==> src/rtl/calc_uart_pkg.sv <==
// calc_uart_pkg: shared UART state encodings, frame constants and bit-timing derivation
// Shared by uart_rx_calc and transmitter_calc.
//   state_t        : IDLE / START / DATA / STOP
//   DATA_BITS      : data bits per frame (8, LSB first)
//   STOP_BITS      : stop bits per frame (1)
//   clks_per_bit() : CLK_FREQ/BIT_RATE (integer division)
//   half_bit()     : clks_per_bit()/2, the offset to the middle of the start bit
`timescale 1ns/1ps
package calc_uart_pkg;
  typedef enum logic [1:0] {IDLE, START, DATA, STOP} state_t;
  localparam int DATA_BITS = 8;
  localparam int STOP_BITS = 1;
  function automatic int clks_per_bit(input int clk_freq, input int bit_rate);
    return clk_freq / bit_rate;
  endfunction
  function automatic int half_bit(input int clk_freq, input int bit_rate);
    return clks_per_bit(clk_freq, bit_rate) / 2;
  endfunction
endpackage

==> src/rtl/sync_2ff.sv <==
// sync_2ff: 1-bit two-flop synchronizer with parameterized reset value
//   clk   : destination clock
//   reset : asynchronous active-low reset; both flops load RST_VAL
//   d     : asynchronous input
//   q     : synchronized output, 2 cycles of latency
`timescale 1ns/1ps
module sync_2ff #(
  parameter logic RST_VAL = 1'b0
) (
  input  logic clk,
  input  logic reset,
  input  logic d,
  output logic q
);
  logic meta;
  always_ff @(posedge clk or negedge reset)
    if (!reset) begin
      meta <= RST_VAL;
      q    <= RST_VAL;
    end else begin
      meta <= d;
      q    <= meta;
    end
endmodule

==> src/rtl/uart_rx_calc.sv <==
// uart_rx_calc: 8N1 UART receiver with valid/ready output, frame error and overrun pulses
//   clk       : system clock
//   reset     : asynchronous active-low reset
//   rxd_pin   : asynchronous serial line, idle high
//   rx_data   : last correctly received byte
//   rx_valid  : rx_data holds an unconsumed byte
//   rx_ready  : consumer accepts rx_data when rx_valid & rx_ready
//   frame_err : one-cycle pulse, stop bit sampled low
//   overrun   : one-cycle pulse, byte dropped because rx_valid was still held
//   busy      : receiver is inside a frame
`timescale 1ns/1ps
module uart_rx_calc #(
  parameter int CLK_FREQ = 100000000,
  parameter int BIT_RATE = 9600
) (
  input  logic       clk,
  input  logic       reset,
  input  logic       rxd_pin,
  output logic [7:0] rx_data,
  output logic       rx_valid,
  input  logic       rx_ready,
  output logic       frame_err,
  output logic       overrun,
  output logic       busy
);
  import calc_uart_pkg::*;
  localparam int CPB  = clks_per_bit(CLK_FREQ, BIT_RATE);
  localparam int HALF = half_bit(CLK_FREQ, BIT_RATE);
  localparam int CW   = $clog2(CPB) + 1;
  localparam int IW   = $clog2(DATA_BITS);
  state_t state, next;
  logic rx_s, rx_d, fall, tick, stop_tick, stop_ok;
  logic [CW-1:0] cnt;
  logic [IW-1:0] idx;
  logic [DATA_BITS-1:0] shift;
  sync_2ff #(.RST_VAL(1'b1)) u_sync (.clk(clk), .reset(reset), .d(rxd_pin), .q(rx_s));
  assign fall      = rx_d & ~rx_s;
  // START waits half a bit to land mid start bit; every later sample is a full bit apart
  assign tick      = (state == START) ? (cnt == CW'(HALF - 1)) : (cnt == CW'(CPB - 1));
  assign stop_tick = (state == STOP) && tick;
  assign stop_ok   = stop_tick & rx_s;
  always_ff @(posedge clk or negedge reset)
    if (!reset) state <= IDLE;
    else state <= next;
  always_comb begin
    next = state;
    case (state)
      IDLE:    next = fall ? START : IDLE;
      START:   next = tick ? (rx_s ? IDLE : DATA) : START;
      DATA:    next = (tick && idx == IW'(DATA_BITS - 1)) ? STOP : DATA;
      default: next = tick ? IDLE : STOP;
    endcase
  end
  always_comb busy = (state != IDLE);
  always_ff @(posedge clk or negedge reset)
    if (!reset) begin
      rx_d      <= 1'b1;
      cnt       <= '0;
      idx       <= '0;
      shift     <= '0;
      rx_data   <= '0;
      rx_valid  <= 1'b0;
      frame_err <= 1'b0;
      overrun   <= 1'b0;
    end else begin
      rx_d      <= rx_s;
      cnt       <= (state == IDLE || tick) ? '0 : cnt + CW'(1);
      idx       <= (state != DATA) ? '0 : tick ? idx + IW'(1) : idx;
      if (state == DATA && tick) shift[idx] <= rx_s;
      frame_err <= stop_tick & ~rx_s;
      overrun   <= stop_ok & rx_valid & ~rx_ready;
      // a handshake in the stop-sample cycle frees the slot, so the new byte still lands
      if (stop_ok & (~rx_valid | rx_ready)) begin
        rx_data  <= shift;
        rx_valid <= 1'b1;
      end else if (rx_ready) rx_valid <= 1'b0;
    end
endmodule

==> config.mk <==
export PLATFORM = asap7
export DESIGN_NAME = uart_rx_calc
export DESIGN_NICKNAME = d
export VERILOG_FILES = /design/src/rtl/calc_uart_pkg.sv /design/src/rtl/sync_2ff.sv /design/src/rtl/uart_rx_calc.sv
export SDC_FILE = /design/constraint.sdc
export NUM_CORES = 1
export LEC_CHECK = 0
export BUFFER_PORTS_ARGS = -buffer_cell BUFx2_ASAP7_75t_R
export CORE_ASPECT_RATIO = 0.75
export CORE_MARGIN = 1
export CORE_UTILIZATION = 50
export CORNER = TC
export CTS_BUF_LIST = BUFx8_ASAP7_75t_R BUFx16f_ASAP7_75t_R
export CTS_CLUSTER_DIAMETER = 10
export DETAILED_ROUTE_END_ITERATION = 12
export PLACE_DENSITY_LB_ADDON = 0.25
export SETUP_SLACK_MARGIN = 15.0
export SYNTH_ARGS = -nofsm -noshare
export SYNTH_HDL_FRONTEND = slang
export SYNTH_SLANG_ARGS = --single-unit
==> constraint.sdc <==
# times in ps, capacitances in fF
create_clock -name clk -period 586 [get_ports clk]
set_input_delay 29.3 -clock clk [delete_from_list [all_inputs] [get_ports clk]]
set_output_delay 29.3 -clock clk [all_outputs]
set_load 0.5 [all_outputs]
Word-level counts from Yosys, hierarchy flattened
Index checks and enable logic that the tools add are counted.
{"block": "op_classes", "n_addsub": 2, "order_cmp": 2, "eq_ne": 7, "mux": 15, "bitwise": 10, "reduce_logical": 9}
{"cell": "adder 15 x 1 -> 15 bit, second input constant", "count": 1}
{"cell": "== test 15 x 13 -> 1 bit, second input constant", "count": 1}
{"cell": "== test 15 x 14 -> 1 bit, second input constant", "count": 1}
{"cell": "two-way mux 15 bit", "count": 1}
{"cell": "bitwise mux 8 bit", "count": 1}
{"cell": "bitwise AND 1 bit", "count": 6}
{"cell": "two-way mux 1 bit", "count": 6}
{"cell": "two-way mux 2 bit", "count": 3}
{"cell": "two-way mux 3 bit", "count": 2}
{"cell": "case mux 2 bit (3 select lines)", "count": 1}
{"cell": "nonzero test 2 bit", "count": 3}
{"cell": "== test 2 bit, second input constant", "count": 2}
{"cell": "logical AND 1 bit", "count": 4}
{"cell": "< comparator 3 x 4 -> 1 bit, second input constant", "count": 1}
{"cell": "adder 3 x 1 -> 3 bit, second input constant", "count": 1}
{"cell": "demux 1 bit (select 3 bit)", "count": 1}
{"cell": "== test 3 bit, second input constant", "count": 1}
{"cell": ">= comparator 3 x 1 -> 1 bit, second input constant", "count": 1}
{"cell": "inverter 1 bit", "count": 3}
{"cell": "== test 2 x 1 -> 1 bit, second input constant", "count": 1}
{"cell": "logical NOT 2 bit", "count": 1}
{"cell": "inequality test 2 bit, second input constant", "count": 1}
{"cell": "logical OR 1 bit", "count": 1}
{"cell": "OR 1 bit", "count": 1}
{"block": "word_totals", "register_bits": 42, "input_bits": 4, "out_inout_bits": 12, "word_cells": 56}

Logic depth before layout (Yosys ltp)
Gate-level depths: netlist of the first run.
{"block": "logic_depth", "depth_word": 6, "ltp_mapped": 6}

Cells and area by module
Synthesis of the first run repeated with hierarchy kept, for this count alone.
{"block": "hier_totals", "cells_unflattened": 202, "area_unflattened_um2": 30.968}
{"mod": "uart_rx_calc", "n_inst": 1, "cells_each": 197, "area_per_inst_um2": 30.020, "seq_area_each_um2": 15.163}
{"mod": "sync_2ff", "n_inst": 1, "cells_each": 5, "area_per_inst_um2": 0.948, "seq_area_each_um2": 0.758}

Worst setup path before layout of the first run
Ideal clock, no wire load.
{"block": "synth_path", "kind": "register to register", "start": "register cnt[0]", "end": "register cnt[14]", "setup_ps": 18.5, "arrival_ps": 286.3, "t_required_ps": 567.5, "setup_slack_ps": 281.2, "stages_incl_launch_ff": 6, "path_buffers": 0, "synth_period_minus_slack_ps": 304.8, "path_cell_list": "DFFASRHQNx1 > OR5x1 > OR4x1 > OR3x1 > XOR2x2 > AND2x4"}
{"block": "synth_between", "elab_chain_cells": 4, "elab_cells_between_ends": 6, "classes_between": "add/sub (1); eq/ne (2); mux (2); reduce/logical (1)"}
{"element": "start, declared", "line": "uart_rx_calc.sv:33", "source": "logic [CW-1:0] cnt;"}
{"element": "start signal, assigned", "line": "uart_rx_calc.sv:67", "source": "cnt <= (state == IDLE || tick) ? '0 : cnt + CW'(1);"}
{"element": "parallel branches: the longest is 3 deep, another holds adder 15 x 1 -> 15 bit"}
{"element": "two-way mux 15 bit *", "line": "uart_rx_calc.sv:67"}
Mark *: on every way between the ends.
A chain may end at the register's enable or synchronous reset.

Final worst setup path of the first run
Same ends and word-level chain as after synthesis.

==> metrics.md, run 1 <==
| Metric | Value |
|---|---|
| Starting Density | 0.511 |
| Layout area overhead | 16.3% |
| TritonCTS clock tree | done |
| Seq/Total Area, Yosys | 0.506 |
| CP delay by family, top | simple AND/OR/NAND/NOR gates |
| Final Setup Violations | 0 |
| Non-filler instance count after layout | 318 |
| Die H | slightly below 9 um |
| M2 usage | 0.170 |
| Synthesized-area fraction occupied by adder cells | 0 |
| CP arrival | 352 ps |
| CTS max path bufs | 2 |
| Vias in the first global route | 1822 |
| WL final | 508 um |
| Post-synthesis simple-gate area fraction | 0.309 |
| Post-DR vias/cell | 6.33 |
| DP Wirelength | 363 um |
| Status | finished, final reports clean |
| Post-CTS setup repair buffer count | 0 |
| GP Congestion | 0.557 |
| Max-capacitance violation count | 0 |
| Cell-by-cell trace of the critical path | OR5x1, OR4x1, OR3x1, XOR2x2, AND2x4 |
| Die area | around 99 um2 |
| Slowest CP cell | DFFASRHQNx1 |
| # diodes | 0 |
| Global-route usage over all layers | 0.0670 |
| First-pass GRT wire length | 851 um |
| Max Slew Vio Count | 0 |
| Pwr Total | a little over 200 uW |
| Final Util | 0.594 |
| Crit path max fanout | 6 |
| Tcrit/Tclk final | 0.547 |
| Grt ovf | 0 |
| Syn Inst Count | 208 |
| Sum Neg Setup Slack | 0 ps |
| Worst Tran Pin Value | 185 ps |
| Post-cts gate resize count | 0 |
| Crit path launch type | flip-flop |
| CORE AREA | 61.6 um2 |
| CTS clock-pin slew for the worst setup and hold paths | 16 ps |
| Root Buffer | BUFx8 |
| Final hold viol count | 0 |
| Share of post-route cells with drive strength above 1 | 0.280 |
| M3 GRT Util | 0.118 |
| CP max stage delay | 84 ps |
| Initial DRC Count | 48 |
| PortBufs | 15 |
| TritonCTS Sinks | 42 |
| Peak supply drop | 1.47 mV |
| Post-synthesis compound-gate area fraction | 0.114 |
| Post-Syn Area | 31.5 um2 |
| RSZ-0062 raised after global routing | no |
| H-tree levels | 2 |
| Worst hold slack | 9.32 ps |
| Max-slew headroom | 0.421 |
| Gr busiest metal | M2 |
| Fillers | between 300 and 400 |
| Worst-Skew Late Latency | 48 ps |
| Fmax | about 3100 MHz |
| Pre-antenna DRT Iters | 3 |
| XOR/XNOR Fraction of Synth Area | 0.0204 |
| Hold crit path type | input pin to flip-flop |
| CTS Hold Bufs | 3 |
| Pwr Density | 5580 mW/mm2 |
| Synth Warn # | 1 |
| Tmin final | 320 ps |
| Nets | 271 |
| Clock skew | 2.55 ps |
| CP required | 618 ps |
| Async S/R FF share, synth | 1.00 |
| Cell count after placement | 307 |
| Std-Cell Rows | 25 |
| Top_reg_cell synth | DFFASRHQNx1 |
| Nature of the critical path endpoint | flip-flop |
| Wirelength per Cell | about 1.6 um |
| Die W | 11.2 um |
| Synth unique cells | 29 |
| Largest net degree at the start of global routing | 43 |
| Crit path buf inv count | 0 |
| Antenna-violating nets left | 0 |
| Leak | 0.0267 uW |
| DR vias | slightly above 2000 |
| Avg Cell Area, Syn | 0.151 um2 |
| Critical path type | flip-flop to flip-flop |
| DRC viols | 0 |
| Largest family of logic cells by synthesized area | simple AND/OR/NAND/NOR gates |
| Yosys reg bits | 42 |
| M4 GRT Util | 0.0245 |
| Num CTS Buffers | 5 |
| Io pins | 16 |
per-layer routing:
| metal | vias up | routed length (um) |
|---|---|---|
| M2 | 1130 | 226 |
| M1 | 778 | - |
| M4 | 13 | 42 |
| M5 | 0 | 10 |
| M3 | 91 | 229 |
| M7 | - | 0 |
| M6 | 0 | 0 |
stage by stage:
step,instance area [um2],worst slack [ps]
6_report,36.6,266
2_1_floorplan,33.3,281
4_1_cts,36.6,268
3_5_place_dp,35.2,271
5_1_grt,36.6,258
3_3_place_gp,35.2,274
sequential cells by signal, summed over array words and instances, names as in the netlist:
| name | count |
|---|---|
| idx | 3 |
| u_sync.q | 1 |
| rx_valid | 1 |
| cnt | 15 |
| overrun | 1 |
| rx_data | 8 |
| state | 2 |
| u_sync.meta | 1 |
| frame_err | 1 |
| rx_d | 1 |
| shift | 8 |
cells in the final DEF, fill, tap and decap left out, types with 3 or more instances in the layout:
cell type / count
BUFx8: 6
OR3x1: 10
NAND2x1: 20
OAI21x1: 4
AND3x1: 8
AOI21x1: 12
NOR2x1: 9
TIEHIx1: 42
AND4x1: 5
OR5x1: 5
AND3x2: 6
BUFx2: 18
AND2x4: 4
INVx1: 23
OR4x1: 8
AND2x2: 10
OA21x2: 12
XOR2x2: 3
DFFASRHQNx1: 42
OR2x2: 9
layout make-up:
type / count / area (um2) / share of cell area
clock inverters: 2 / 0.102 / 0.00279
well taps: 50 / 1.46 / 0.0398
flip-flops and latches: 42 / 15.9 / 0.435
repair buffers: 18 / 1.31 / 0.0359
multi-input cells: 136 / 14.0 / 0.381
clock buffers: 6 / 1.05 / 0.0287
tie cells: 42 / 1.84 / 0.0502
inverters: 22 / 0.962 / 0.0263
tightest hold or removal path: cells and delay by family:
| family | cells | cell delay [ps] |
|---|---|---|
| buf+inv | 2 | 32 |
| compound gates | 1 | 9 |
power breakdown:
part	leakage [uW]	switching [uW]	internal (uW)
clock	0.00151	27.8	35.5
combinational	0.0183	25.4	25.1
sequential	0.00684	17.5	72.8
worst paths after layout:
path / from / end / slack, ps / cells after the start
hold / removal: rx_ready / rx_valid / 9 / 3
hold reg to reg: u_sync.meta / u_sync.q / 47 / 1
max in group asynchronous: reset / rx_d / 490 / 1
setup / recovery: cnt[0] / cnt[14] / 266 / 5
setup reg to reg: cnt[0] / cnt[14] / 266 / 5
min in group asynchronous: reset / cnt[14] / 14 / 1
synth_stat cells (all sizes together), types with 2 or more instances:
| library cell | instances | area, um2 |
|---|---|---|
| OR3 | 11 | 0.977 |
| AND4 | 5 | 0.510 |
| INV | 22 | 0.962 |
| NAND2 | 20 | 1.75 |
| AND3 | 14 | 1.31 |
| AND2 | 14 | 1.46 |
| NOR3 | 2 | 0.321 |
| DFFASRHQN | 42 | 15.9 |
| OR2 | 9 | 0.787 |
| OA21 | 12 | 1.22 |
| NOR2 | 10 | 0.933 |
| AOI21 | 12 | 1.40 |
| OR4 | 8 | 0.816 |
| BUF | 7 | 0.583 |
| OAI21 | 4 | 0.467 |
| OA211 | 2 | 0.233 |
| OR5 | 5 | 0.583 |
| XOR2 | 3 | 0.481 |
kinds of logic (layout without fill, tap and decap cells):
family | Yosys count | after routing
other cells | 1 | 42
flops | 42 | 42
simple gates | 100 | 100
buf+inv | 29 | 48
compound gates | 32 | 32
xor+xnor | 4 | 4
Power figures use the tool's default switching activity.
==> run 2: changes to the inputs <==
clock period = 270 ps   (was 586 ps; I/O delays follow)
==> run 2 against run 1 <==
Compared with the run above:
- the run now ends with negative hold slack, negative setup slack unresolved
- combinational power rose to 3.8 times the previous value
- cell area up 12%
- register-to-register slack worse by 270 ps
- sequential power up 88%
- power up 140%
- clock skew down 0.17 ps
- hold slack worse by 10 ps
- setup slack worse by 270 ps
- count of clock-buffer cells in the layout unchanged
- global-route usage up 1.0 points
- die area unchanged
==> metrics.md, run 2 (synthesized netlist as in run 1, its figures left out) <==
| Metric | Value |
|---|---|
| Combinational power share | 0.385 |
| Global-route usage over all layers | 0.0772 |
| Wirelength per Cell | 1.60 um |
| Cell-by-cell trace of the critical path | OR4x1, OR3x2, BUFx6f, OR5x1, NAND2x1, OA21x2 |
| PortBufs | 15 |
| Dpl ws | -20.3 ps |
| Antenna-violating nets left | 0 |
| Placed inst area | 38.1 um2 |
| Final hold viol count | 5 |
| Final Util | 0.666 |
| Critical path type | flip-flop to flip-flop |
| Largest net degree at the start of global routing | 28 |
| CTS max path bufs | 2 |
| Num CTS Buffers | 5 |
| Max FFs per register | 15 |
| M3 Wirelength | around 270 um |
| Violated checks | negative hold slack, negative setup slack |
| Die H | 8.87 um |
| CP required | 301 ps |
| M4 Wirelength | approximately 70 um |
| CTS clock-pin slew for the worst setup and hold paths | 15 ps |
| Die area | 99.0 um2 |
| TritonCTS clock tree | done |
| Clk pwr share | 0.273 |
| Crit path max fanout | 6 |
| Crit path launch type | flip-flop |
| Grt ovf | 0 |
| Nature of the critical path endpoint | flip-flop |
| CORE AREA | 61.6 um2 |
| Post-DR vias/cell | approximately 6.3 |
| WL final | 579 um |
| TritonCTS Sinks | 42 |
| Die W | 11.2 um |
| Max-slew headroom | 0.601 |
| Tcrit/Tclk final | 1.03 |
| Slowest CP cell | DFFASRHQNx1 |
| CP arrival | a little over 300 ps |
| Initial DRC Count | 92 |
| Layout area overhead | 30.4% |
| Starting Density | 0.511 |
| # diodes | 0 |
| RSZ-0062 raised after global routing | yes |
| Status | complete, but fails checks |
| Post-route cell area | a little over 40 um2 |
| Non-filler instance count after layout | 363 |
| GP Congestion | ~0.54 |
| H-tree levels | 2 |
| Setup WS post-layout | -9.17 ps |
| Max Slew Vio Count | 0 |
| Leak | 0.0349 uW |
| DRC viols | 0 |
| Final Setup Violations | 24 |
| Switch Pwr | between 150 and 200 uW |
| WL M2 | roughly 230 um |
| Clock skew | 2.38 ps |
| Fmax | ~3600 MHz |
| Share of post-route cells with drive strength above 1 | 0.396 |
| First-pass GRT wire length | 958 um |
| Pint | 328 uW |
| Max-capacitance violation count | 0 |
| Cell count after placement | between 300 and 400 |
| Io pins | 16 |
| Worst hold slack | -1.15 ps |
| Tmin final | about 280 ps |
| Peak supply drop | 4.40 mV |
| Worst-Skew Late Latency | approximately 48 ps |
| CP max stage delay | 69 ps |
| Vias in the first global route | 2073 |
| Switching Fraction | 0.340 |
| Top Registers | cnt x15, rx_data x8, shift x8 |
| Nets | about 320 |
| Hold crit path type | input pin to asynchronous set/reset pin |
| DR vias | about 2300 |
| DP Wirelength | 422 um |
| Worst Tran Pin Value | about 130 ps |
| Pwr Density | about 12000 mW/mm2 |
| Root Buffer | BUFx8 |
| Biggest register | cnt |
| Pre-antenna DRT Iters | 3 |
| Std-Cell Rows | 25 |
| Fillers | 310 |
| Most frequent cells in the layout | 42 x DFFASRHQNx1, 42 x TIEHIx1, 38 x BUFx3, 23 x INVx1, 21 x BUFx2 |
| Sequential share of power | 0.342 |
-- run 2: what timing repair did --
action	4_1_cts	5_1_grt
cloned	1	1
endpoints found under the hold margin	26	0
setup endpoints to repair	38	38
hold buffers	6	0
setup buffers	7	2
pin swaps	18	12
resized for setup	6	0
-- run 2: per-layer routing --
metal | GRT usage | vias up | share of wire
M1 | - | 871 | -
M2 | 0.186 | 1253 | 0.39
M3 | 0.145 | 130 | 0.46
M4 | 0.0229 | 16 | 0.12
M5 | 0.0235 | 0 | 0.021
M6 | 0 | 0 | 0
M7 | 0 | - | 0
-- run 2: worst paths after layout --
path                             endpoint  slack [ps]  depth (start not counted)         from
min in group clk                  overrun           6                          4     rx_ready
worst max register to register   shift[2]          -9                          6       cnt[3]
worst min-delay path            frame_err          -1                          2        reset
max in group asynchronous          cnt[5]         193                          3        reset
worst min register to register   u_sync.q          47                          1  u_sync.meta
worst max-delay path             shift[2]          -9                          6       cnt[3]
-- run 2: area by class of cell --
class                   count  area (um2)  area share
well taps                  50        1.46      0.0355
inverters                  22       0.962      0.0234
repair buffers             61        5.15       0.125
clock inverters             2       0.102     0.00249
clock buffers               6        1.05      0.0256
multi-input cells         138        14.6       0.355
flip-flops and latches     42        15.9       0.388
tie cells                  42        1.84      0.0448
-- run 2: metrics by stage --
stage                     power (uW)  TNS [ps]
final                            497      -122
after global routing             514      -287
after CTS                        493     -79.8
after detailed placement         342      -356
after global placement           340      -275
after floorplan                  297      -379
-- run 2: power groups by stage --
stage	Clock [uW]	Sequential [uW]	Combinational, uW
6_report	136	170	192
5_1_grt	143	171	200
4_1_cts	138	171	184
3_5_place_dp	0	175	168
3_3_place_gp	0	174	166
2_1_floorplan	0	186	111
-- run 2: worst max-delay path, delay by kind of cell, from the launching register on --
family | cells | cell delay [ps]
AND/OR/NAND/NOR | 4 | 145
flip-flops | 1 | 69
AO/OA/AOI/OAI | 1 | 25
buffers and inverters | 1 | 22
==> run 3: changes to the inputs <==
RECOVER_POWER = 50   (was not set)
==> run 3 against run 2 <==
Compared with the run above:
- the run still ends with negative hold slack, negative setup slack unresolved
- non-clock buffer count unchanged
- clock power about the same
- clock skew unchanged
- wire length unchanged
- critical path type unchanged
- largest cell class unchanged
- highest routed layer unchanged
==> metrics.md, run 3 (synthesized netlist as in run 1, its figures left out) <==
| Metric | Value |
|---|---|
| Status | complete, but fails checks |
| Violated checks | negative hold slack, negative setup slack |
| Crit path launch type | flip-flop |
| Critical path type | flip-flop to flip-flop |
| WL final | 579 um |
| Die H | 8.87 um |
| Global-route usage over all layers | 0.0772 |
| Die W | 11.2 um |
| Final Setup Violations | 24 |
| Pre-antenna DRT Iters | 3 |
| Antenna-violating nets left | 0 |
| Tcrit/Tclk final | 1.03 |
| CORE AREA | approximately 62 um2 |
| Nets | 316 |
| FF/Latch Area | between 15 and 20 um2 |
| Io pins | 16 |
| Final hold viol count | 5 |
| Max-slew headroom | 0.611 |
| Setup WS post-layout | -9.17 ps |
| CP max stage delay | 69 ps |
| TritonCTS clock tree | done |
| Worst path depth | 6 |
| Worst Tran Pin Value | 125 ps |
| Clock skew | around 2.4 ps |
| Biggest register | cnt |
| # diodes | 0 |
| Grt ovf | 0 |
| Pwr Density | 12100 mW/mm2 |
| Fmax | 3580 MHz |
| DP Wirelength | 422 um |
| Nature of the critical path endpoint | flip-flop |
| Wirelength per Cell | 1.60 um |
| Peak supply drop | 4.40 mV |
| CP required | 301 ps |
| CTS clock-pin slew for the worst setup and hold paths | 15 ps |
| Slowest CP cell | DFFASRHQNx1 |
| Cell-by-cell trace of the critical path | OR4x1, OR3x2, BUFx6f, OR5x1, NAND2x1, OA21x2 |
| Fillers | 312 |
| Std-Cell Rows | 25 |
| CP delay by family, top | simple AND/OR/NAND/NOR gates |
| Num CTS Buffers | 5 |
| Worst-Skew Late Latency | 48 ps |
| H-tree levels | 2 |
| Most frequent cells in the layout | 42 x DFFASRHQNx1, 42 x TIEHIx1, 38 x BUFx3, 23 x INVx1, 22 x BUFx2 |
| Max Slew Vio Count | 0 |
| Post-route cell area | 41.0 um2 |
| Max-capacitance violation count | 0 |
| Root Buffer | BUFx8 |
| Critical Path Start | cnt[3] |
| Hold crit path type | input pin to asynchronous set/reset pin |
| Multi-input gate area | 14.6 um2 |
| DR vias | 2270 |
| RSZ-0062 raised after global routing | yes |
| Starting Density | 0.511 |
| GP Congestion | approximately 0.54 |
| Post-DR vias/cell | 6.25 |
| CTS max path bufs | 2 |
| Top Registers | cnt x15, rx_data x8, shift x8 |
| Die area | 99.0 um2 |
| RR Endpoint | shift[2] |
| Leak | 0.0347 uW |
| CP endpoint | shift[2] |
| RR Startpoint | cnt[3] |
| Share of post-route cells with drive strength above 1 | 0.396 |
| R2R setup slack | -9 ps |
| Max FFs per register | 15 |
| TritonCTS Sinks | 42 |
| Worst Reg-to-Reg Cells | 6 |
| Initial DRC Count | 92 |
| Vias in the first global route | 2073 |
| Crit path buf inv count | 1 |
| Placed inst area | around 38 um2 |
| First-pass GRT wire length | roughly 960 um |
| CP arrival | 310 ps |
| DRC viols | 0 |
| Layout area overhead | 30.2% |
| Largest net degree at the start of global routing | 28 |
| PortBufs | 15 |
| Crit path max fanout | 6 |
| Tmin final | between 200 and 300 ps |
| Worst hold slack | -1.87 ps |
==> run 3: through the flow <==
stage / utilization / setup slack (ps) / total power, uW / setup TNS, ps / instances
after global routing: 0.665 / -15.4 / 514 / -287 / 363
final: 0.665 / -9.17 / 497 / -122 / 363
after detailed placement: 0.618 / -20.3 / 342 / -356 / 338
after CTS: 0.662 / -6.91 / 493 / -79.8 / 360
after floorplan: - / -27.5 / 297 / -379 / 249
after global placement: 0.618 / -19.7 / 340 / -275 / 338
==> run 3: metal layers <==
metal	GRT usage	wire length, um
M2	0.186	227
M3	0.145	268
M4	0.0229	70
M5	0.0235	12
M6	0	0
M7	0	0
==> run 3: layout make-up <==
class,instances,area share
Sequential cell,42,0.389
Multi-Input combinational cell,138,0.356
Timing Repair Buffer,61,0.124
Tie cell,42,0.0448
Tap cell,50,0.0356
Clock buffer,6,0.0256
Inverter,22,0.0235
Clock inverter,2,0.00249
==> run 3: power by group <==
part	switching (uW)	internal (uW)	leakage, uW
Combinational	97.8	93.3	0.0264
Sequential	12.5	158	0.00684
Clock	58.6	77.0	0.00151
==> run 3: worst register-to-register path: cells and delay by family, from the launching register on <==
family                 cells  stage delay (ps)
AO/OA/AOI/OAI              1               25
buffers and inverters      1               23
flip-flops                 1               69
AND/OR/NAND/NOR            4              146
==> run 3: worst min path at each step <==
stage,startpoint,to,slack [ps],cells past startpoint
global route,reset,cnt[0],1,2
global placement,rxd_pin,u_sync.meta,19,1
finish,reset,frame_err,-2,2
detailed placement,rxd_pin,u_sync.meta,19,1
CTS,reset,cnt[2],0.8,2
floorplan,reset,rx_d,-13,0
==> run 3: timing repair <==
action,4_1_cts,5_1_grt
setup endpoints to repair,38,38
hold buffers,6,0
endpoints found under the hold margin,26,0
setup buffers,7,2
gates resized for setup,6,0
pin swaps,18,12
gates cloned,1,1
